==> src/rtl/shift_pipe.sv <==
// rtl/shift_pipe.sv - pipelined LSL/LSR/ASR/ROR shifter with carry-out and valid/ready stages
module shift_pipe #(
    parameter int WIDTH  = 32,
    parameter int STAGES = 2
) (
    input  logic                     clk,
    input  logic                     rst,
    input  logic                     in_valid,
    output logic                     in_ready,
    input  logic [WIDTH-1:0]         x,
    input  logic [$clog2(WIDTH)-1:0] sc,
    input  logic [1:0]               md,
    output logic                     out_valid,
    input  logic                     out_ready,
    output logic [WIDTH-1:0]         y,
    output logic                     co
);

    localparam int L = $clog2(WIDTH);

    localparam logic [1:0] MD_LSL = 2'b00;
    localparam logic [1:0] MD_LSR = 2'b01;
    localparam logic [1:0] MD_ASR = 2'b10;

    function automatic logic [WIDTH-1:0] shift_level(
        input logic [WIDTH-1:0] d,
        input int               amt,
        input logic [1:0]       m,
        input logic             sgn
    );
        logic [WIDTH-1:0] r;
        case (m)
            MD_LSL:  r = d << amt;
            MD_LSR:  r = d >> amt;
            MD_ASR:  r = (d >> amt) | (sgn ? ~({WIDTH{1'b1}} >> amt) : '0);
            default: r = (d >> amt) | (d << (WIDTH - amt));
        endcase
        return r;
    endfunction

    // Padding by one bit makes n = 0 select the pad, giving co = 0 without a special case.
    logic [WIDTH:0] co_rgt;
    logic [WIDTH:0] co_lft;
    logic           co_in;

    assign co_rgt = {x, 1'b0} >> sc;
    assign co_lft = {1'b0, x} << sc;
    assign co_in  = (md == MD_LSL) ? co_lft[WIDTH] : co_rgt[0];

    for (genvar s = 0; s < STAGES; s++) begin : g_stage
        localparam int LO = s * L / STAGES;
        localparam int HI = (s + 1) * L / STAGES;

        logic [WIDTH-1:0] src_d;
        logic [WIDTH-1:0] nxt_d;
        logic [WIDTH-1:0] d_q;
        logic [L-1:0]     src_sc;
        logic [L-1:0]     sc_q;
        logic [L-1:0]     sel;
        logic [1:0]       src_md;
        logic [1:0]       md_q;
        logic             src_sgn;
        logic             sgn_q;
        logic             src_co;
        logic             co_q;
        logic             src_v;
        logic             v_q;
        logic             adv;

        if (s == 0) begin : g_src
            assign src_d   = x;
            assign src_sc  = sc;
            assign src_md  = md;
            assign src_sgn = x[WIDTH-1];
            assign src_co  = co_in;
            assign src_v   = in_valid;
        end else begin : g_src
            assign src_d   = g_stage[s-1].d_q;
            assign src_sc  = g_stage[s-1].sc_q;
            assign src_md  = g_stage[s-1].md_q;
            assign src_sgn = g_stage[s-1].sgn_q;
            assign src_co  = g_stage[s-1].co_q;
            assign src_v   = g_stage[s-1].v_q;
        end

        // Empty stages always advance so bubbles collapse toward the output.
        if (s == STAGES - 1) begin : g_adv
            assign adv = !v_q || out_ready;
        end else begin : g_adv
            assign adv = !v_q || g_stage[s+1].adv;
        end

        always_comb begin
            nxt_d = src_d;
            sel   = '0;
            for (int l = LO; l < HI; l++) begin
                sel = src_sc >> l;
                if (sel[0]) begin
                    nxt_d = shift_level(nxt_d, 1 << l, src_md, src_sgn);
                end
            end
        end

        always_ff @(posedge clk or negedge rst) begin
            if (!rst) begin
                v_q   <= 1'b0;
                d_q   <= '0;
                sc_q  <= '0;
                md_q  <= '0;
                sgn_q <= 1'b0;
                co_q  <= 1'b0;
            end else if (adv) begin
                v_q <= src_v;
                if (src_v) begin
                    d_q   <= nxt_d;
                    sc_q  <= src_sc;
                    md_q  <= src_md;
                    sgn_q <= src_sgn;
                    co_q  <= src_co;
                end
            end
        end
    end

    assign in_ready  = g_stage[0].adv;
    assign out_valid = g_stage[STAGES-1].v_q;
    assign y         = g_stage[STAGES-1].d_q;
    assign co        = g_stage[STAGES-1].co_q;

    logic unused_tail;
    assign unused_tail = ^{g_stage[STAGES-1].sc_q, g_stage[STAGES-1].md_q,
                           g_stage[STAGES-1].sgn_q, co_lft[WIDTH-1:0], co_rgt[WIDTH:1]};

endmodule

==> config.mk <==
export PLATFORM = ihp-sg13g2
export DESIGN_NAME = shift_pipe
export DESIGN_NICKNAME = d
export VERILOG_FILES = /design/src/rtl/shift_pipe.sv
export SDC_FILE = /design/constraint.sdc
export NUM_CORES = 1
export LEC_CHECK = 0
export ABC_AREA = 1
export BUFFER_PORTS_ARGS = -buffer_cell sg13g2_buf_2
export CORE_MARGIN = 20
export CORE_UTILIZATION = 29
export CTS_CLUSTER_DIAMETER = 30
export DETAILED_ROUTE_END_ITERATION = 6
export SLEW_MARGIN = 20
export SYNTH_ARGS = -nofsm -noshare
export SYNTH_HDL_FRONTEND = slang
export SYNTH_SLANG_ARGS = --single-unit
==> constraint.sdc <==
create_clock -name clk -period 2.2 [get_ports clk]
set_input_delay 0.33 -clock clk [delete_from_list [all_inputs] [get_ports clk]]
set_output_delay 0.33 -clock clk [all_outputs]
set_load 0.02 [all_outputs]
==> ihp-sg13g2_excerpts/config.mk <==
# From ihp-sg13g2/config.mk (excerpt)
# The design's config.mk overrides what is set with ?=.
export DONT_USE_CELLS += \
sg13g2_lgcp_1 \
sg13g2_sighold \
sg13g2_slgcp_1 \
sg13g2_dfrbp_2
export IO_PLACER_V ?= Metal2
export IO_PLACER_H ?= Metal3
export CORE_MARGIN ?= 17.5
export PLACE_DENSITY ?= 0.65
export MIN_ROUTING_LAYER    ?= Metal2
export MAX_ROUTING_LAYER    ?= Metal5
==> ihp-sg13g2_excerpts/tech.lef <==
# From ihp-sg13g2/lef/sg13g2_tech.lef (excerpt)
LAYER Metal1
  TYPE ROUTING ;
  DIRECTION HORIZONTAL ;
  PITCH 0.42 ;
  WIDTH 0.16 ;
END Metal1
LAYER Metal2
  TYPE ROUTING ;
  DIRECTION VERTICAL ;
  PITCH 0.48 ;
  WIDTH 0.20 ;
END Metal2
LAYER Metal3
  TYPE ROUTING ;
  DIRECTION HORIZONTAL ;
  PITCH 0.42 ;
  WIDTH 0.20 ;
END Metal3
LAYER Metal4
  TYPE ROUTING ;
  DIRECTION VERTICAL ;
  PITCH 0.48 ;
  WIDTH 0.20 ;
END Metal4
LAYER Metal5
  TYPE ROUTING ;
  DIRECTION HORIZONTAL ;
  PITCH 0.42 ;
  WIDTH 0.20 ;
END Metal5
# From ihp-sg13g2/lef/sg13g2_stdcell.lef (excerpt)
SITE CoreSite
  CLASS CORE ;
  SIZE 0.48 BY 3.78 ;
END CoreSite
==> ihp-sg13g2_excerpts/setRC.tcl <==
# From ihp-sg13g2/setRC.tcl (excerpt)
# Resistance in kohm and capacitance in pF, per um of wire. Final timing uses extracted values instead.
set_layer_rc -layer Metal2 -resistance 2.53519E-03 -capacitance 1.69121E-04
set_layer_rc -layer Metal3 -resistance 1.54329E-03 -capacitance 1.82832E-04
set_layer_rc -layer Metal4 -resistance 6.31424E-04 -capacitance 1.66454E-04
set_layer_rc -layer Metal5 -resistance 6.84051E-04 -capacitance 8.57431E-05
set_wire_rc -signal -resistance 2.07259E-03 -capacitance 1.73072E-04
set_wire_rc -clock -resistance 2.48603E-03 -capacitance 1.44812E-04
==> ihp-sg13g2_excerpts/cells.lib <==
/* Parts of the Liberty data used for synthesis and timing (excerpt, values as in the source). It
   holds, for a selection of cell families, the type with the most total area after synthesis of run
   1. It also covers part of the worst setup path after synthesis of run 1. Some of that path's arcs
   have their delay table, with only the index points near the path's slews and loads. The other
   tables are samples, cut to their first index points. Everything else is left out. */
/* ihp-sg13g2/lib/sg13g2_stdcell_typ_1p20V_25C.lib */
library (sg13g2_stdcell_typ_1p20V_25C) {
  delay_model : table_lookup;
  capacitive_load_unit (1,pf);
  leakage_power_unit : "1pW";
  time_unit : "1ns";
  voltage_unit : "1V";
  nom_temperature : 25;
  nom_voltage : 1.2;
  operating_conditions (sg13g2_stdcell_typ_1p20V_25C) {
    process : 1;
    temperature : 25;
    voltage : 1.2;
  }
  power_lut_template (POWER_7x7ds1) {
    variable_1 : input_transition_time;
    variable_2 : total_output_net_capacitance;
  }
  lu_table_template (TIMING_DELAY_7x7ds1) {
    variable_1 : input_net_transition;
    variable_2 : total_output_net_capacitance;
  }
  power_lut_template (passive_POWER_7x1ds1) {
    variable_1 : input_transition_time;
  }
  cell (sg13g2_a21oi_1) {
    area : 9.072;
    cell_leakage_power : 114.477;
    pin (Y) {
      direction : "output";
      function : "!((A1*A2)+B1)";
      max_capacitance : 0.3;
      timing () {
        related_pin : "A1";
        timing_sense : negative_unate;
        timing_type : combinational;
        cell_fall (TIMING_DELAY_7x7ds1) {
          index_1 ("0.0966, 0.174");
          index_2 ("0.001, 0.0234");
          values ( \
            "0.0686326, 0.176287", \
            "0.0868663, 0.213236" \
          );
        }
      }
    }
    pin (A1) {
      direction : "input";
      capacitance : 0.00301392;
      rise_capacitance : 0.00298592;
      fall_capacitance : 0.00304192;
    }
    pin (A2) {
      direction : "input";
      capacitance : 0.00304949;
      rise_capacitance : 0.00309582;
      fall_capacitance : 0.00300316;
    }
    pin (B1) {
      direction : "input";
      capacitance : 0.00287829;
      rise_capacitance : 0.0029488;
      fall_capacitance : 0.00280779;
    }
  }
  cell (sg13g2_buf_16) {
    area : 45.36;
    pin (X) {
      direction : "output";
      function : "A";
      max_capacitance : 4.8;
      timing () {
        related_pin : "A";
        timing_sense : positive_unate;
        timing_type : combinational;
        cell_fall (TIMING_DELAY_7x7ds1) {
          index_1 ("0.0186, 0.0966, 0.174");
          index_2 ("0.001, 0.3744, 0.624");
          values ( \
            "0.0631229, 0.12956, 0.165312", \
            "0.100157, 0.167888, 0.203552", \
            "0.124746, 0.194519, 0.230303" \
          );
        }
      }
    }
    pin (A) {
      direction : "input";
      capacitance : 0.0170499;
      rise_capacitance : 0.0173358;
      fall_capacitance : 0.016764;
    }
  }
  cell (sg13g2_dfrbpq_1) {
    area : 48.9888;
    cell_leakage_power : 510.516;
    pin (Q) {
      direction : "output";
      function : "IQ";
      max_capacitance : 0.3;
    }
    pin (CLK) {
      direction : "input";
      capacitance : 0.00276968;
      rise_capacitance : 0.00296935;
      fall_capacitance : 0.00253673;
      internal_power () {
        rise_power (passive_POWER_7x1ds1) {
          index_1 ("0.0186, 0.0966, 0.174");
          values ( \
            "0.0110468, 0.0106605, 0.0106869" \
          );
        }
      }
    }
    pin (D) {
      direction : "input";
      capacitance : 0.00141962;
      rise_capacitance : 0.00140953;
      fall_capacitance : 0.00142972;
    }
    pin (RESET_B) {
      direction : "input";
      capacitance : 0.00508666;
      rise_capacitance : 0.00509659;
      fall_capacitance : 0.00507838;
    }
    ff (IQ,IQN) {
      clear : "RESET_B'";
      clocked_on : "CLK";
      next_state : "D";
    }
  }
  cell (sg13g2_inv_1) {
    area : 5.4432;
    cell_leakage_power : 63.0032;
    pin (Y) {
      direction : "output";
      function : "!(A)";
      max_capacitance : 0.3;
    }
    pin (A) {
      direction : "input";
      capacitance : 0.00286745;
      rise_capacitance : 0.0029192;
      fall_capacitance : 0.00281571;
    }
  }
  cell (sg13g2_inv_8) {
    area : 18.144;
    pin (Y) {
      direction : "output";
      function : "!(A)";
      max_capacitance : 2.4;
      timing () {
        related_pin : "A";
        timing_sense : negative_unate;
        timing_type : combinational;
        cell_fall (TIMING_DELAY_7x7ds1) {
          index_1 ("0.174, 0.3294, 0.6408");
          index_2 ("0.001, 0.1872");
          values ( \
            "0.0387197, 0.151832", \
            "0.0482215, 0.202612", \
            "0.0610033, 0.277622" \
          );
        }
      }
    }
    pin (A) {
      direction : "input";
      capacitance : 0.0224507;
      rise_capacitance : 0.0228521;
      fall_capacitance : 0.0220493;
    }
  }
  cell (sg13g2_nand2_1) {
    area : 7.2576;
    cell_leakage_power : 81.2456;
    pin (Y) {
      direction : "output";
      function : "!(A*B)";
      max_capacitance : 0.3;
      internal_power () {
        related_pin : "B";
        rise_power (POWER_7x7ds1) {
          index_1 ("0.0186, 0.0966, 0.174");
          index_2 ("0.001, 0.0234, 0.039");
          values ( \
            "0.00191815, 0.00206323, 0.00203896", \
            "0.00176814, 0.00192937, 0.00193448", \
            "0.00188254, 0.00186873, 0.00190522" \
          );
        }
      }
    }
    pin (A) {
      direction : "input";
      capacitance : 0.00288593;
      rise_capacitance : 0.00292764;
      fall_capacitance : 0.00284422;
    }
    pin (B) {
      direction : "input";
      capacitance : 0.00297812;
      rise_capacitance : 0.00309603;
      fall_capacitance : 0.0028602;
    }
  }
  cell (sg13g2_o21ai_1) {
    area : 9.072;
    cell_leakage_power : 126.64;
    pin (Y) {
      direction : "output";
      function : "!((A1+A2)*B1)";
      max_capacitance : 0.3;
      timing () {
        related_pin : "A2";
        timing_sense : negative_unate;
        timing_type : combinational;
        cell_rise (TIMING_DELAY_7x7ds1) {
          index_1 ("0.0186, 0.0966");
          index_2 ("0.001, 0.0234, 0.039");
          values ( \
            "0.0584838, 0.216364, 0.323736", \
            "0.0878974, 0.251992, 0.359716" \
          );
        }
      }
    }
    pin (A1) {
      direction : "input";
      capacitance : 0.00337155;
      rise_capacitance : 0.00346418;
      fall_capacitance : 0.00327892;
    }
    pin (A2) {
      direction : "input";
      capacitance : 0.0033406;
      rise_capacitance : 0.00352754;
      fall_capacitance : 0.00315366;
    }
    pin (B1) {
      direction : "input";
      capacitance : 0.00320963;
      rise_capacitance : 0.00329962;
      fall_capacitance : 0.00311964;
    }
  }
}
==> After elaboration in Yosys (flattened, before gate mapping) <==
Index checks and enable logic that the tools add are counted.
{ "totals": {"regBits": 76, "elab_cells": 49, "output_inout_bits": 35} }
{ "classes": {"reduce_logical": 8, "n_bitwise": 10, "n_eq_ne": 4, "n_mux": 16, "shifts": 2} }
{ "ops": {"columns": ["op", "count"], "rows": [
  ["32-bit one-hot mux with 3 select lines", 5],
  ["32-bit two-way mux", 10],
  ["16-bit by 32-bit bitwise OR with 32-bit output", 2],
  ["24-bit by 32-bit bitwise OR with 32-bit output", 2],
  ["28-bit by 32-bit bitwise OR with 32-bit output", 2],
  ["30-bit by 32-bit bitwise OR with 32-bit output", 2],
  ["31-bit by 32-bit bitwise OR with 32-bit output", 2],
  ["32-bit by 5-bit << shifter with 33-bit output", 1],
  ["33-bit by 5-bit right shift with 1-bit output", 1],
  ["2-bit by 1-bit == test with 1-bit output (second input constant)", 2],
  ["2-bit == test (second input constant)", 2],
  ["2-bit zero test", 2],
  ["2-bit AND reduction", 2],
  ["1-bit zero test", 2],
  ["1-bit logical OR", 2],
  ["1-bit two-way mux", 1]
]} }

==> Logic depth before layout (Yosys ltp) <==
Gate-level depths: netlist of run 1.
{ "logic_depth": {"ltp_word": 10, "depth_mapped": 14, "ltp_nobuf": 14} }

==> Least setup slack after synthesis of run 1 <==
Ideal clock, no wire load.
{ "synth_timing": {"path_kind": "input-to-reg", "start": "input md[0]", "end": "register g_stage[0].d_q[30]", "path_stages": 8, "required_time_ns": 2.076, "arrival_ns": 1.058, "path_buffers": 2, "setup_slack_ns": 1.018, "path_cell_list": "nor2_2 inv_8 buf_16 buf_16 o21ai_1 a21oi_1 o21ai_1 o21ai_1"} }
{ "synth_via": {"elab_chain_len": 6, "elab_cells_between_ends": 8} }
{ "synth_rtl": {"columns": ["element", "line", "rtl"], "rows": [
  ["from (decl)", "12", "input logic [1:0] md,"],
  ["2-bit == test (tied with other cells)", "32", "case (m)"],
  ["32-bit one-hot mux with 3 select lines", "32", null],
  ["32-bit two-way mux", "98", "if (sel[0]) begin"],
  ["30-bit by 32-bit bitwise OR with 32-bit output", "36", "default: r = (d >> amt) | (d << (WIDTH - amt));"],
  ["32-bit one-hot mux with 3 select lines", "32", null],
  ["32-bit two-way mux (*)", "98", null],
  ["to (signal assigned)", "115", "d_q <= nxt_d;"],
  ["to (decl)", "56", "logic [WIDTH-1:0] d_q;"]
]} }
Every way passes the cells marked *; elsewhere a longest branch is shown, timed or not.
A chain may end at the register's enable or synchronous reset.

==> Final worst setup path of run 1 <==
{ "layout_timing": {"start": "register g_stage[0].md_q[0]", "end": "register g_stage[1].d_q[16], in the netlist y[16]"} }
{ "layout_via": {"elab_chain_len": 9, "elab_cells_between_ends": 12} }
{ "layout_rtl": {"columns": ["element", "line", "rtl"], "rows": [
  ["from (decl)", "61", "logic [1:0] md_q;"],
  ["from (signal assigned)", "117", "md_q <= src_md;"],
  ["2-bit == test (tied with other cells)", "32", null],
  ["32-bit one-hot mux with 3 select lines", "32", null],
  ["32-bit two-way mux", "98", null],
  ["24-bit by 32-bit bitwise OR with 32-bit output (on tied branches)", "36, 35", null],
  ["32-bit one-hot mux with 3 select lines", "32", null],
  ["32-bit two-way mux", "98", null],
  ["16-bit by 32-bit bitwise OR with 32-bit output", "36", null],
  ["32-bit one-hot mux with 3 select lines", "32", null],
  ["32-bit two-way mux (*)", "98", null],
  ["to (signal assigned)", "115", null],
  ["to (decl)", "56", null]
]} }
Marks and branches as above.

==> Cells and area after synthesis of run 1, for the excerpt's cell types <==
{ "synth_cell_usage": {"columns": ["cell_type", "count", "total_area_um2"], "rows": [
  ["dfrbpq_1", 74, 3625.2],
  ["nand2_1", 317, 2300.7],
  ["a21oi_1", 95, 861.8],
  ["o21ai_1", 90, 816.5],
  ["inv_1", 104, 566.1],
  ["buf_16", 3, 136.1],
  ["inv_8", 1, 18.1],
  ["types not in the excerpt (22)", 372, 3647.1],
  ["total", 1056, 11971.6]
]} }

==> Worst setup path after synthesis of run 1, arc by arc <==
Ideal clock, no wire load.
{ "synth_path_start": {"path_kind": "input-to-reg", "port_arrival_ns": 0.3300} }
{ "synth_path_arcs": {"columns": ["cell_type", "arc", "edges", "in_slew_ns", "fanout", "load_cap_pF", "cell_delay_ns"], "rows": [
  ["nor2_2", "A->Y", "fall->rise", 0.0000, 6, 0.0440, 0.1585],
  ["inv_8", "A->Y", "rise->fall", 0.1955, 10, 0.0521, 0.0726],
  ["buf_16", "A->X", "fall->fall", 0.0536, 10, 0.0448, 0.0876],
  ["buf_16", "A->X", "fall->fall", 0.0255, 10, 0.0315, 0.0718],
  ["o21ai_1", "A2->Y", "fall->rise", 0.0221, 3, 0.0088, 0.1151],
  ["a21oi_1", "A1->Y", "rise->fall", 0.1226, 1, 0.0032, 0.0857],
  ["o21ai_1", "A2->Y", "fall->rise", 0.0571, 1, 0.0033, 0.0895],
  ["o21ai_1", "B1->Y", "rise->fall", 0.0747, 1, 0.0014, 0.0476]
]} }
{ "synth_path_end": {"arrival_ns": 1.0584, "required_time_ns": 2.0762, "setup_slack_ns": 1.0178} }

==> metrics.md, run 1 <==
| Metric | Value |
|---|---|
| Global Route Usage Sum | under 10% |
| Count of fill cells added during filler insertion | approximately 2800 |
| Flip-flop cell with the highest count after synthesis | sg13g2_dfrbpq_1 |
| Insertion delay of the later-clocked pin in the worst-skew pair | about 0.30 ns |
| Initial antenna violation count | 0 |
| TritonCTS sink count | 74 |
| Post-Synthesis Net Count | around 1100 |
| Result of the run | finished with violations |
| Accumulated negative setup slack | 0 ns |
| Clock tree from TritonCTS | done |
| Number of vias in the routed layout | 7500 |
| Most instantiated cells after synthesis | 317 x sg13g2_nand2_1, 143 x sg13g2_nand3_1, 104 x sg13g2_inv_1 |
| Post-DP Area | roughly 12000 um^2 |
| Worst vdd ir | 10300 uV |
| Die area | roughly 59000 um^2 |
| Share of the yosys chip area belonging to registers | 30.3% |
| Deepest level of the CTS H-tree | 4 |
| Remaining antenna violation count | 0 |
| Pins over their slew limit | 0 |
| Cell leakage power | approximately 1700 nW |
| Setup bufs post-CTS | 0 |
| Maximum fanout along the worst path | 6 |
| RD Place Congestion | ~0.53 |
| Post-place setup slack | 0.506 ns |
| Critical path startpoint category | flip-flop |
| Clock-pin slew reported for the worst setup and hold paths after clock tree synthesis | approximately 0.030 ns |
| Count of antenna diodes in the layout | 0 |
| Storage element area | approximately 3600 um^2 |
| Vias per Instance | about 6.3 |
| Min-Delay Startpoint | in_valid |
| Number of synthesized register bits | 74 |
| Critical path data required time | 2.38 ns |
| Area of the multi-input gates | between 6000 and 7000 um^2 |
| Ratio of cells with drive above 1 in the final layout | 9.71% |
| Clock root buffer | sg13g2_buf_8 |
| First drt pass iteration count | 5 |
| Violations in the final reports | max-fanout violations |
| Initial Utilization | 29.5% |
| Area Overhead vs Synth | 10.8% |
| Synth area leader | sg13g2_dfrbpq_1 |
| Global-route wire length before repair | 48200 um |
| Top cell type's share of synthesized area | between 30% and 40% |
| Hold-fix buffer count after cts | 0 |
| Placed wire-length estimate | around 26000 um |
| Design area | 13300 um^2 |
| Mapped Cells | ~1100 |
| Length in cells of the worst reg-to-reg path | 10 |
| Largest net degree at the start of global routing | 17 |
| Overall die height | roughly 240 um |
| DRC errors left | 0 |
| Worst clock skew on the final layout | approximately 0.0082 ns |
| Number of hold violations in the final report | 0 |
| Unrepaired setup endpoints after global routing | no |
| Core region area | roughly 41000 um^2 |
| Distinct cell type count of the synthesized netlist | 29 |
| Horizontal extent of the die | 243 um |
| Critical register-to-register path startpoint | g_stage[0].md_q[0] |
| Endpoints failing setup | 0 |
| Max-fanout violation count | 1 |
| Dominant cell by count in the synthesized netlist | sg13g2_nand2_1 |
| Metal2 wire length | 13600 um |
| Cells resized by post-CTS repair | 0 |
| Port Buffers | 77 |
| Count of pins on the block boundary | 78 |
| Time the worst path needs with I/O delays and setup | 1.53 ns |
| Pwr dens | 404 nW/um^2 |
| Total Wirelength | about 31000 um |
| Slew of the pin with the lowest slew margin | 0.281 ns |
| Crit Path Class | flip-flop to flip-flop |
| Number of warning messages in the yosys log | 1 |
| Post-route fraction of the period consumed by the critical path | between 60% and 70% |
| Global-route congestion overflow total | 0 |
| Via count of the first global-routing pass | just under 8000 |
| Routed length on Metal3 | about 16000 um |
| Hold slack final | around 0.22 ns |
| Well-tap cell count | 0 |
| Data arrival at the endpoint of the critical path | about 1.7 ns |
| Max cap viols | 0 |
| Reg-to-reg slack, setup | around 0.67 ns |
| Post-synthesis area per instance | roughly 11 um^2 |
| Per-cell routed wire length | 26.0 um |
| FMAX | between 600 and 700 MHz |
| Reg-to-reg endpoint | y[16] |
| Post-layout nets | 1234 |
| Element type at the critical path end | flip-flop |
| DRC violation total after the first TritonRoute iteration | approximately 490 |
| Worst-case headroom to the max-slew limit | 88.8% |
| Number of placement rows | 53 |
| Final critical-path setup slack | around 0.67 ns |
| Cts bufs inserted | 17 |
| Hold Path Sink | g_stage[0].v_q |
| Cell area after technology mapping | 12000 um^2 |
| Routed wl Metal4 | 977 um |
| Worst-case clock buffer depth | 2 |
| Hold crit path type | input port to flip-flop |
| Hold Crit Depth | 3 |
| Area contributors post-synth | sg13g2_dfrbpq_1 30%, sg13g2_nand2_1 19%, sg13g2_nand3_1 11% |
==> layout make-up <==
cell class,count,share of cell area [%]
timing repair buffer,186,11.3
multi-input combinational,801,50.7
clock inverter,6,0.246
inverter,111,4.84
sequential,74,27.3
clock buffer,17,5.65
==> worst max-delay path, stage by stage, from the launching register on <==
cell	delay, ns
sg13g2_dfrbpq_1	0.23
sg13g2_nor2_2	0.17
sg13g2_buf_1	0.18
sg13g2_buf_1	0.15
sg13g2_nand2_1	0.08
sg13g2_a21oi_1	0.17
sg13g2_nand2_1	0.13
sg13g2_nand3_1	0.09
sg13g2_nand2b_1	0.09
sg13g2_nand3_1	0.08
sg13g2_nand2_1	0.04
==> how the worst max path moves through the flow <==
stage                            start                 end  slack [ns]
floorplan                        md[0]  g_stage[0].d_q[30]        1.02
global placement                 sc[1]     g_stage[0].co_q        0.51
detailed placement               md[0]  g_stage[0].d_q[14]        0.51
CTS                 g_stage[0].md_q[0]               y[30]        0.71
global route        g_stage[0].md_q[0]               y[23]        0.53
finish              g_stage[0].md_q[0]               y[16]        0.67
==> routing by layer <==
layer	vias up	global-route usage, %	part of all wire, %
Metal5	-	0	0.045
Metal4	2	0.0296	3.1
Metal3	205	13.3	53
Metal2	3481	14.6	44
Metal1	3812	-	-
==> report_power, final <==
group | internal (mW) | switching [mW]
logic | 0.497 | 0.977
registers | 2.19 | 0.134
clock network | 1.09 | 0.464
==> through the flow <==
| stage | power, mW | cells | util [%] |
|---|---|---|---|
| finish | 5.36 | 1195 | 32.7 |
| global route | 5.63 | 1195 | 32.7 |
| CTS | 5.37 | 1195 | 32.7 |
| detailed placement | 3.80 | 1172 | 30.8 |
| global placement | 3.79 | 1172 | 30.8 |
| floorplan | 3.32 | 1056 | - |
==> cells by family (layout without fill, tap and decap cells) <==
kind of cell	after synthesis	count (layout)	share of synthesized area [%]
AO/OA/AOI/OAI	234	234	18.6
buffers and inverters	181	320	13.5
flip-flops	74	74	30.3
multiplexers	1	1	0.152
AND/OR/NAND/NOR	566	566	37.4
==> sequential cells by signal, indices dropped and copies added (netlist names) <==
name and count:
co 1, g_stage.co_q 1, g_stage.d_q 32, g_stage.md_q 2
g_stage.sc_q 3, g_stage.sgn_q 1, g_stage.v_q 1, out_valid 1
y 32
==> layout by cell type, fill, tap and decap left out, types with 4 or more instances in the layout <==
master / n
sg13g2_nor2b_1: 6
sg13g2_inv_4: 4
sg13g2_dfrbpq_1: 74
sg13g2_buf_2: 80
sg13g2_nand3_1: 143
sg13g2_buf_16: 16
sg13g2_inv_1: 110
sg13g2_nand2b_1: 22
sg13g2_and2_1: 5
sg13g2_a21oi_1: 95
sg13g2_nor2_2: 6
sg13g2_nor2_1: 59
sg13g2_nand2_1: 317
sg13g2_a22oi_1: 44
sg13g2_buf_1: 106
sg13g2_o21ai_1: 90
No activity file was read; power rests on OpenSTA's default activity.
==> inputs of run 2 (changes only) <==
==> constraint.sdc (replaced) <==
create_clock -name clk -period 1.5 [get_ports clk]
set_input_delay 0.225 -clock clk [delete_from_list [all_inputs] [get_ports clk]]
set_output_delay 0.225 -clock clk [all_outputs]
set_load 0.02 [all_outputs]
==> run 2 against run 1 <==
Against the previous run:
- combinational power up 51%
- highest routed layer unchanged
- die area stayed put
- non-clock buffer count grew 29
- clock power up 47%
- global-route usage down 0.083 points
- the flow still finishes with violations (max-fanout violations)
- maximum frequency grew 11%
- total power up 48%
- setup slack got worse by 0.55 ns
==> metrics.md, run 2 (same netlist as run 1, synthesis figures left out) <==
| Metric | Value |
|---|---|
| Post-layout nets | 1263 (was 1234) |
| Element type at the critical path end | flip-flop (unchanged) |
| Max-fanout violation count | 1 (unchanged) |
| Min-Delay Startpoint | in_valid (unchanged) |
| Critical path startpoint category | flip-flop (unchanged) |
| Unrepaired setup endpoints after global routing | no (unchanged) |
| Largest net degree at the start of global routing | 17 (unchanged) |
| Port Buffers | 77 (unchanged) |
| Clock root buffer | sg13g2_buf_8 (unchanged) |
| Accumulated negative setup slack | 0 ns (unchanged) |
| Insertion delay of the later-clocked pin in the worst-skew pair | 0.30 ns (about the same) |
| Global Route Usage Sum | 6.88% (was 6.97%) |
| Global-route wire length before repair | 48100 um (was 48200 um) |
| Post-place setup slack | 0.0595 ns (was 0.506 ns) |
| Violations in the final reports | max-fanout violations (unchanged) |
| Die area | 59100 um^2 (unchanged) |
| Cts bufs inserted | 17 (unchanged) |
| Initial Utilization | 29.5% (unchanged) |
| TritonCTS sink count | 74 (unchanged) |
| Hold Path Sink | g_stage[0].v_q (unchanged) |
| Horizontal extent of the die | 243 um (unchanged) |
| Worst vdd ir | 23500 uV (was 10300 uV) |
| RD Place Congestion | 0.539 (was 0.532) |
| Most frequent cells in the layout | 317 x sg13g2_nand2_1, 143 x sg13g2_nand3_1, 114 x sg13g2_buf_1 (was 317 x sg13g2_nand2_1, 143 x sg13g2_nand3_1, 110 x sg13g2_inv_1) |
| Initial antenna violation count | 0 (unchanged) |
| Ratio of cells with drive above 1 in the final layout | 11.2% (was 9.71%) |
| Critical path data required time | 1.66 ns (was 2.38 ns) |
| Final critical-path setup slack | 0.121 ns (was 0.672 ns) |
| Per-cell routed wire length | 25.4 um (was 26.0 um) |
| Maximum fanout along the worst path | 8 (was 6) |
| Crit Path Class | flip-flop to flip-flop (unchanged) |
| Reg-to-reg endpoint | y[20] (was y[16]) |
| Endpoints failing setup | 0 (unchanged) |
| First drt pass iteration count | 5 (unchanged) |
| Clock tree from TritonCTS | done (unchanged) |
| Remaining antenna violation count | 0 (unchanged) |
| Pwr dens | 583 nW/um^2 (was 404 nW/um^2) |
| Data arrival at the endpoint of the critical path | 1.54 ns (was 1.71 ns) |
| Worst-case clock buffer depth | 2 (unchanged) |
| Count of pins on the block boundary | 78 (unchanged) |
| FMAX | 725 MHz (was 654 MHz) |
| Length in cells of the worst reg-to-reg path | 12 (was 10) |
| Worst clock skew on the final layout | 0.00537 ns (was 0.00820 ns) |
| Count of antenna diodes in the layout | 0 (unchanged) |
| Reg-to-reg slack, setup | 0.12 ns (was 0.67 ns) |
| Cell leakage power | 1730 nW (was 1740 nW) |
| Deepest level of the CTS H-tree | 4 (unchanged) |
| Number of vias in the routed layout | 7736 (was 7500) |
| Well-tap cell count | 0 (unchanged) |
| Metal2 wire length | 13100 um (was 13600 um) |
| DRC errors left | 0 (unchanged) |
| Hold crit path type | input port to flip-flop (unchanged) |
| Global-route congestion overflow total | 0 (unchanged) |
| Total Wirelength | 31100 um (about the same) |
| Slew of the pin with the lowest slew margin | 0.280 ns (was 0.281 ns) |
| Overall die height | 243 um (unchanged) |
| DRC violation total after the first TritonRoute iteration | 498 (was 491) |
| Count of fill cells added during filler insertion | 2788 (was 2830) |
| Vias per Instance | 6.32 (was 6.28) |
| Via count of the first global-routing pass | 7703 (was 7695) |
| Area Overhead vs Synth | 13.6% (was 10.8%) |
| Clock-pin slew reported for the worst setup and hold paths after clock tree synthesis | 0.03 ns (about the same) |
| Critical register-to-register path startpoint | g_stage[0].md_q[0] (unchanged) |
| Hold Crit Depth | 3 (unchanged) |
| Post-route fraction of the period consumed by the critical path | 91.9% (was 69.5%) |
| Time the worst path needs with I/O delays and setup | 1.38 ns (was 1.53 ns) |
| Max cap viols | 0 (unchanged) |
| Number of placement rows | 53 (unchanged) |
| Leading cell type in the layout, fill and taps excluded | sg13g2_nand2_1 (unchanged) |
| Placed wire-length estimate | 25900 um (was 26000 um) |
| Routed wl Metal4 | 1530 um (was 977 um) |
| Worst-case headroom to the max-slew limit | 88.8% (about the same) |
| Number of hold violations in the final report | 0 (unchanged) |
| Routed length on Metal3 | 16400 um (was 16500 um) |
| Pins over their slew limit | 0 (unchanged) |
| Result of the run | finished with violations (unchanged) |
| Core region area | 40600 um^2 (unchanged) |
run 2: cell count changes in the layout (fill, tap and decap cells not counted):
cell | before | now
sg13g2_buf_4 | 0 | 1
sg13g2_buf_2 | 80 | 95
sg13g2_buf_1 | 106 | 114
sg13g2_buf_8 | 1 | 6
run 2: worst max path at each step:
stage | start | endpoint | cells past startpoint
2_1_floorplan | g_stage[0].md_q[0] | y[31] | 10
3_3_place_gp | sc[0] | g_stage[0].co_q | 12
3_5_place_dp | sc[0] | g_stage[0].co_q | 12
4_1_cts | g_stage[0].md_q[0] | y[23] | 11
5_1_grt | g_stage[0].sc_q[2] | y[23] | 10
6_report | g_stage[0].md_q[0] | y[20] | 12
run 2: critical path: stages (launching register included):
cell             delay [ns]
sg13g2_dfrbpq_1        0.25
sg13g2_nor2_2          0.11
sg13g2_buf_1           0.09
sg13g2_buf_1           0.07
sg13g2_nor2_2          0.10
sg13g2_buf_2           0.15
sg13g2_buf_1           0.10
sg13g2_nand2_1         0.05
sg13g2_nand2_1         0.06
sg13g2_nand2_1         0.05
sg13g2_nand2_1         0.05
sg13g2_nand2_1         0.05
sg13g2_o21ai_1         0.10
run 2: power breakdown:
| part | internal, mW | total, mW | switching [mW] |
|---|---|---|---|
| clock network | 1.61 | 2.30 | 0.694 |
| registers | 3.21 | 3.41 | 0.198 |
| logic | 0.780 | 2.22 | 1.44 |
| total | 5.60 | 7.93 | 2.33 |
run 2: layout make-up:
class	instances	area [um^2]	area share (%)
clock buffers	17	749	5.51
multi-input cells	801	6730	49.5
inverters	111	642	4.72
clock inverters	6	32.7	0.240
flip-flops and latches	74	3630	26.7
repair buffers	215	1820	13.4
run 2: layer usage:
| metal | track usage [%] | part of all wire, % | up-vias |
|---|---|---|---|
| Metal4 | 0.0444 | 4.9 | 2 |
| Metal1 | - | - | 3863 |
| Metal5 | 0 | 0.023 | - |
| Metal3 | 13.0 | 53 | 291 |
| Metal2 | 14.6 | 42 | 3580 |
run 2: per-stage QoR:
stage | instance area, um^2 | instances | hold WS [ns] | utilization [%] | total power, mW
4_1_cts | 13500 | 1217 | 0.0948 | 33.4 | 7.93
3_5_place_dp | 12800 | 1194 | 0.285 | 31.4 | 5.61
5_1_grt | 13600 | 1224 | 0.0978 | 33.5 | 8.32
2_1_floorplan | 12000 | 1056 | 0.271 | - | 4.87
6_report | 13600 | 1224 | 0.107 | 33.5 | 7.93
3_3_place_gp | 12800 | 1194 | 0.282 | 31.4 | 5.60
run 2: repair_timing:
item / CTS / global route
setup endpoints to repair: 0 / 12
hold endpoints to repair: 0 / 0
resized for setup: 0 / 2
setup buffers: 0 / 7
hold buffers: 0 / 0
==> inputs of run 3 (changes only) <==
--- a/config.mk
+++ b/config.mk
@@ -7,7 +7,6 @@
 export LEC_CHECK = 0
 export ABC_AREA = 1
 export BUFFER_PORTS_ARGS = -buffer_cell sg13g2_buf_2
-export CORE_MARGIN = 20
 export CORE_UTILIZATION = 29
 export CTS_CLUSTER_DIAMETER = 30
 export DETAILED_ROUTE_END_ITERATION = 6
==> run 3 against run 2 <==
Against the previous run:
- the flow still finishes with violations (max-fanout violations)
- clock power hardly changed
- cell count stayed put
- non-clock buffer count stayed put
- setup slack worse by 0.020 ns
- count of clock-buffer cells in the layout stayed put
- cell area is 1.1% higher
- largest cell class unchanged
- largest power group unchanged
- highest routed layer unchanged
==> metrics.md, run 3 (same netlist as run 1, synthesis figures left out) <==
| Metric | Value |
|---|---|
| Pins over their slew limit | 0 (unchanged) |
| Worst-case clock buffer depth | 2 (unchanged) |
| RD Place Congestion | 0.553 (was 0.539) |
| Post-route fraction of the period consumed by the critical path | 93.2% (was 91.9%) |
| Total Wirelength | 31100 um (about the same) |
| Clock tree from TritonCTS | done (unchanged) |
| Worst-case headroom to the max-slew limit | 89.7% (was 88.8%) |
| Overall die height | 238 um (was 243 um) |
| Global Route Usage Sum | 7.03% (was 6.88%) |
| First drt pass iteration count | 5 (unchanged) |
| Remaining antenna violation count | 0 (unchanged) |
| Element type at the critical path end | flip-flop (unchanged) |
| Post-DP Area | 13000 um^2 (was 12800 um^2) |
| Metal4 layer usage reported by global route | 0.0152% (was 0.0444%) |
| Reg-to-reg endpoint | y[30] (was y[20]) |
| Per-cell routed wire length | 25.4 um (about the same) |
| Leading cell type in the layout, fill and taps excluded | sg13g2_nand2_1 (unchanged) |
| Metal2 usage | 15.1% (was 14.6%) |
| Worst clock skew on the final layout | 0.00695 ns (was 0.00537 ns) |
| Metal3 Resource Use GR | 13.1% (was 13.0%) |
| Hold Path Sink | g_stage[0].v_q (unchanged) |
| Horizontal extent of the die | 238 um (was 243 um) |
| Deepest level of the CTS H-tree | 4 (unchanged) |
| TritonCTS sink count | 74 (unchanged) |
| DRC errors left | 0 (unchanged) |
| Well-tap cell count | 0 (unchanged) |
| Unrepaired setup endpoints after global routing | no (unchanged) |
| Post-place setup slack | 0.0597 ns (was 0.0595 ns) |
| Port Buffers | 77 (unchanged) |
| Via count of the first global-routing pass | 7656 (was 7703) |
| Max cap viols | 0 (unchanged) |
| Area Overhead vs Synth | 14.9% (was 13.6%) |
| Count of pins on the block boundary | 78 (unchanged) |
| Count of antenna diodes in the layout | 0 (unchanged) |
| Final cell utilization of the core | 33.9% (was 33.5%) |
| Max-fanout violation count | 1 (unchanged) |
| Design area | 13800 um^2 (was 13600 um^2) |
| Crit Path Class | flip-flop to flip-flop (unchanged) |
| Number of hold violations in the final report | 0 (unchanged) |
| Total Power | 7.95 mW (was 7.93 mW) |
| Critical path data required time | 1.68 ns (was 1.66 ns) |
| Global-route wire length before repair | 47800 um (was 48100 um) |
| Time the worst path needs with I/O delays and setup | 1.40 ns (was 1.38 ns) |
| Vias per Instance | 6.25 (was 6.32) |
| Slew of the pin with the lowest slew margin | 0.257 ns (was 0.280 ns) |
| Number of vias in the routed layout | 7645 (was 7736) |
| Initial Utilization | 29.5% (unchanged) |
| Data arrival at the endpoint of the critical path | 1.58 ns (was 1.54 ns) |
| Reg-to-reg slack, setup | 0.10 ns (was 0.12 ns) |
| Endpoints failing setup | 0 (unchanged) |
| Violations in the final reports | max-fanout violations (unchanged) |
| Final critical-path setup slack | 0.102 ns (was 0.121 ns) |
| Initial antenna violation count | 0 (unchanged) |
| Length in cells of the worst reg-to-reg path | 12 (unchanged) |
| Accumulated negative setup slack | 0 ns (unchanged) |
| Cts bufs inserted | 17 (unchanged) |
| Core region area | 40600 um^2 (unchanged) |
| FMAX | 715 MHz (was 725 MHz) |
| DRC violation total after the first TritonRoute iteration | 433 (was 498) |
| Hold-fix buffer count after cts | 0 (unchanged) |
| Placed wire-length estimate | 26000 um (was 25900 um) |
| Pwr dens | 578 nW/um^2 (was 583 nW/um^2) |
| Critical register-to-register path startpoint | g_stage[0].md_q[0] (unchanged) |
| Clock-pin slew reported for the worst setup and hold paths after clock tree synthesis | 0.03 ns (about the same) |
| Cell leakage power | 1720 nW (was 1730 nW) |
| Hold crit path type | input port to flip-flop (unchanged) |
| Critical path startpoint category | flip-flop (unchanged) |
| GRT busiest layer | Metal2 (unchanged) |
| Result of the run | finished with violations (unchanged) |
| Die area | 56700 um^2 (was 59100 um^2) |
| Hold Crit Depth | 3 (unchanged) |
| Worst vdd ir | 18900 uV (was 23500 uV) |
| Largest net degree at the start of global routing | 17 (unchanged) |
| Post-layout nets | 1263 (unchanged) |
| Most frequent cells in the layout | 317 x sg13g2_nand2_1, 143 x sg13g2_nand3_1, 110 x sg13g2_inv_1 (was 317 x sg13g2_nand2_1, 143 x sg13g2_nand3_1, 114 x sg13g2_buf_1) |
| Clock root buffer | sg13g2_buf_8 (unchanged) |
| Number of placement rows | 53 (unchanged) |
| Ratio of cells with drive above 1 in the final layout | 11.9% (was 11.2%) |
| Maximum fanout along the worst path | 8 (unchanged) |
| Insertion delay of the later-clocked pin in the worst-skew pair | 0.29 ns (was 0.30 ns) |
| Min-Delay Startpoint | in_valid (unchanged) |
| Global-route congestion overflow total | 0 (unchanged) |
## run 3: layout make-up
cell class,instances,area [um^2]
clock buffers,17,749
clock inverters,6,32.7
fillers,2807,26800
inverters,111,646
multi-input cells,801,6730
flip-flops and latches,74,3630
repair buffers,215,1970
## run 3: worst max-delay path by stage
stage,from,to,slack (ns)
2_1_floorplan,g_stage[0].md_q[0],y[31],0.40
3_3_place_gp,md[0],g_stage[0].d_q[11],0.11
3_5_place_dp,md[0],g_stage[0].d_q[11],0.06
4_1_cts,g_stage[0].md_q[0],y[17],0.13
5_1_grt,g_stage[0].md_q[0],y[17],0.0003
6_report,g_stage[0].md_q[0],y[30],0.10
## run 3: power by group
part | internal [mW] | switching (mW)
registers | 3.21 | 0.195
clock network | 1.61 | 0.690
logic | 0.805 | 1.44
total | 5.62 | 2.33
## run 3: routing by layer
| metal | share of wire, % | up-vias | routed length, um |
|---|---|---|---|
| Metal5 | 0.0032 | - | 1 |
| Metal4 | 4.7 | 2 | 1470 |
| Metal3 | 52 | 260 | 16200 |
| Metal2 | 43 | 3519 | 13500 |
| Metal1 | - | 3864 | - |
## run 3: critical path: stages (launching register included)
cell and delay [ns]:
sg13g2_dfrbpq_1 0.23, sg13g2_inv_4 0.04, sg13g2_nand2_2 0.14, sg13g2_buf_4 0.14, sg13g2_buf_1 0.10, sg13g2_nand2_1 0.05
sg13g2_nand3_1 0.13, sg13g2_nand3_1 0.07, sg13g2_nand3_1 0.17, sg13g2_nand2_1 0.06, sg13g2_nand2_1 0.06, sg13g2_nand3_1 0.05
sg13g2_nand2_1 0.05
## run 3: repair_timing
item | CTS | global route
endpoints found under the setup margin | 0 | 1
setup buffers | 0 | 0
gates resized for setup | 0 | 2
endpoints found under the hold margin | 0 | 0
## run 3: stage by stage
stage	hold slack, ns	instances
after floorplan	0.271	1056
after global placement	0.280	1200
after detailed placement	0.284	1201
after CTS	0.0984	1224
after global routing	0.111	1224
final	0.112	1224
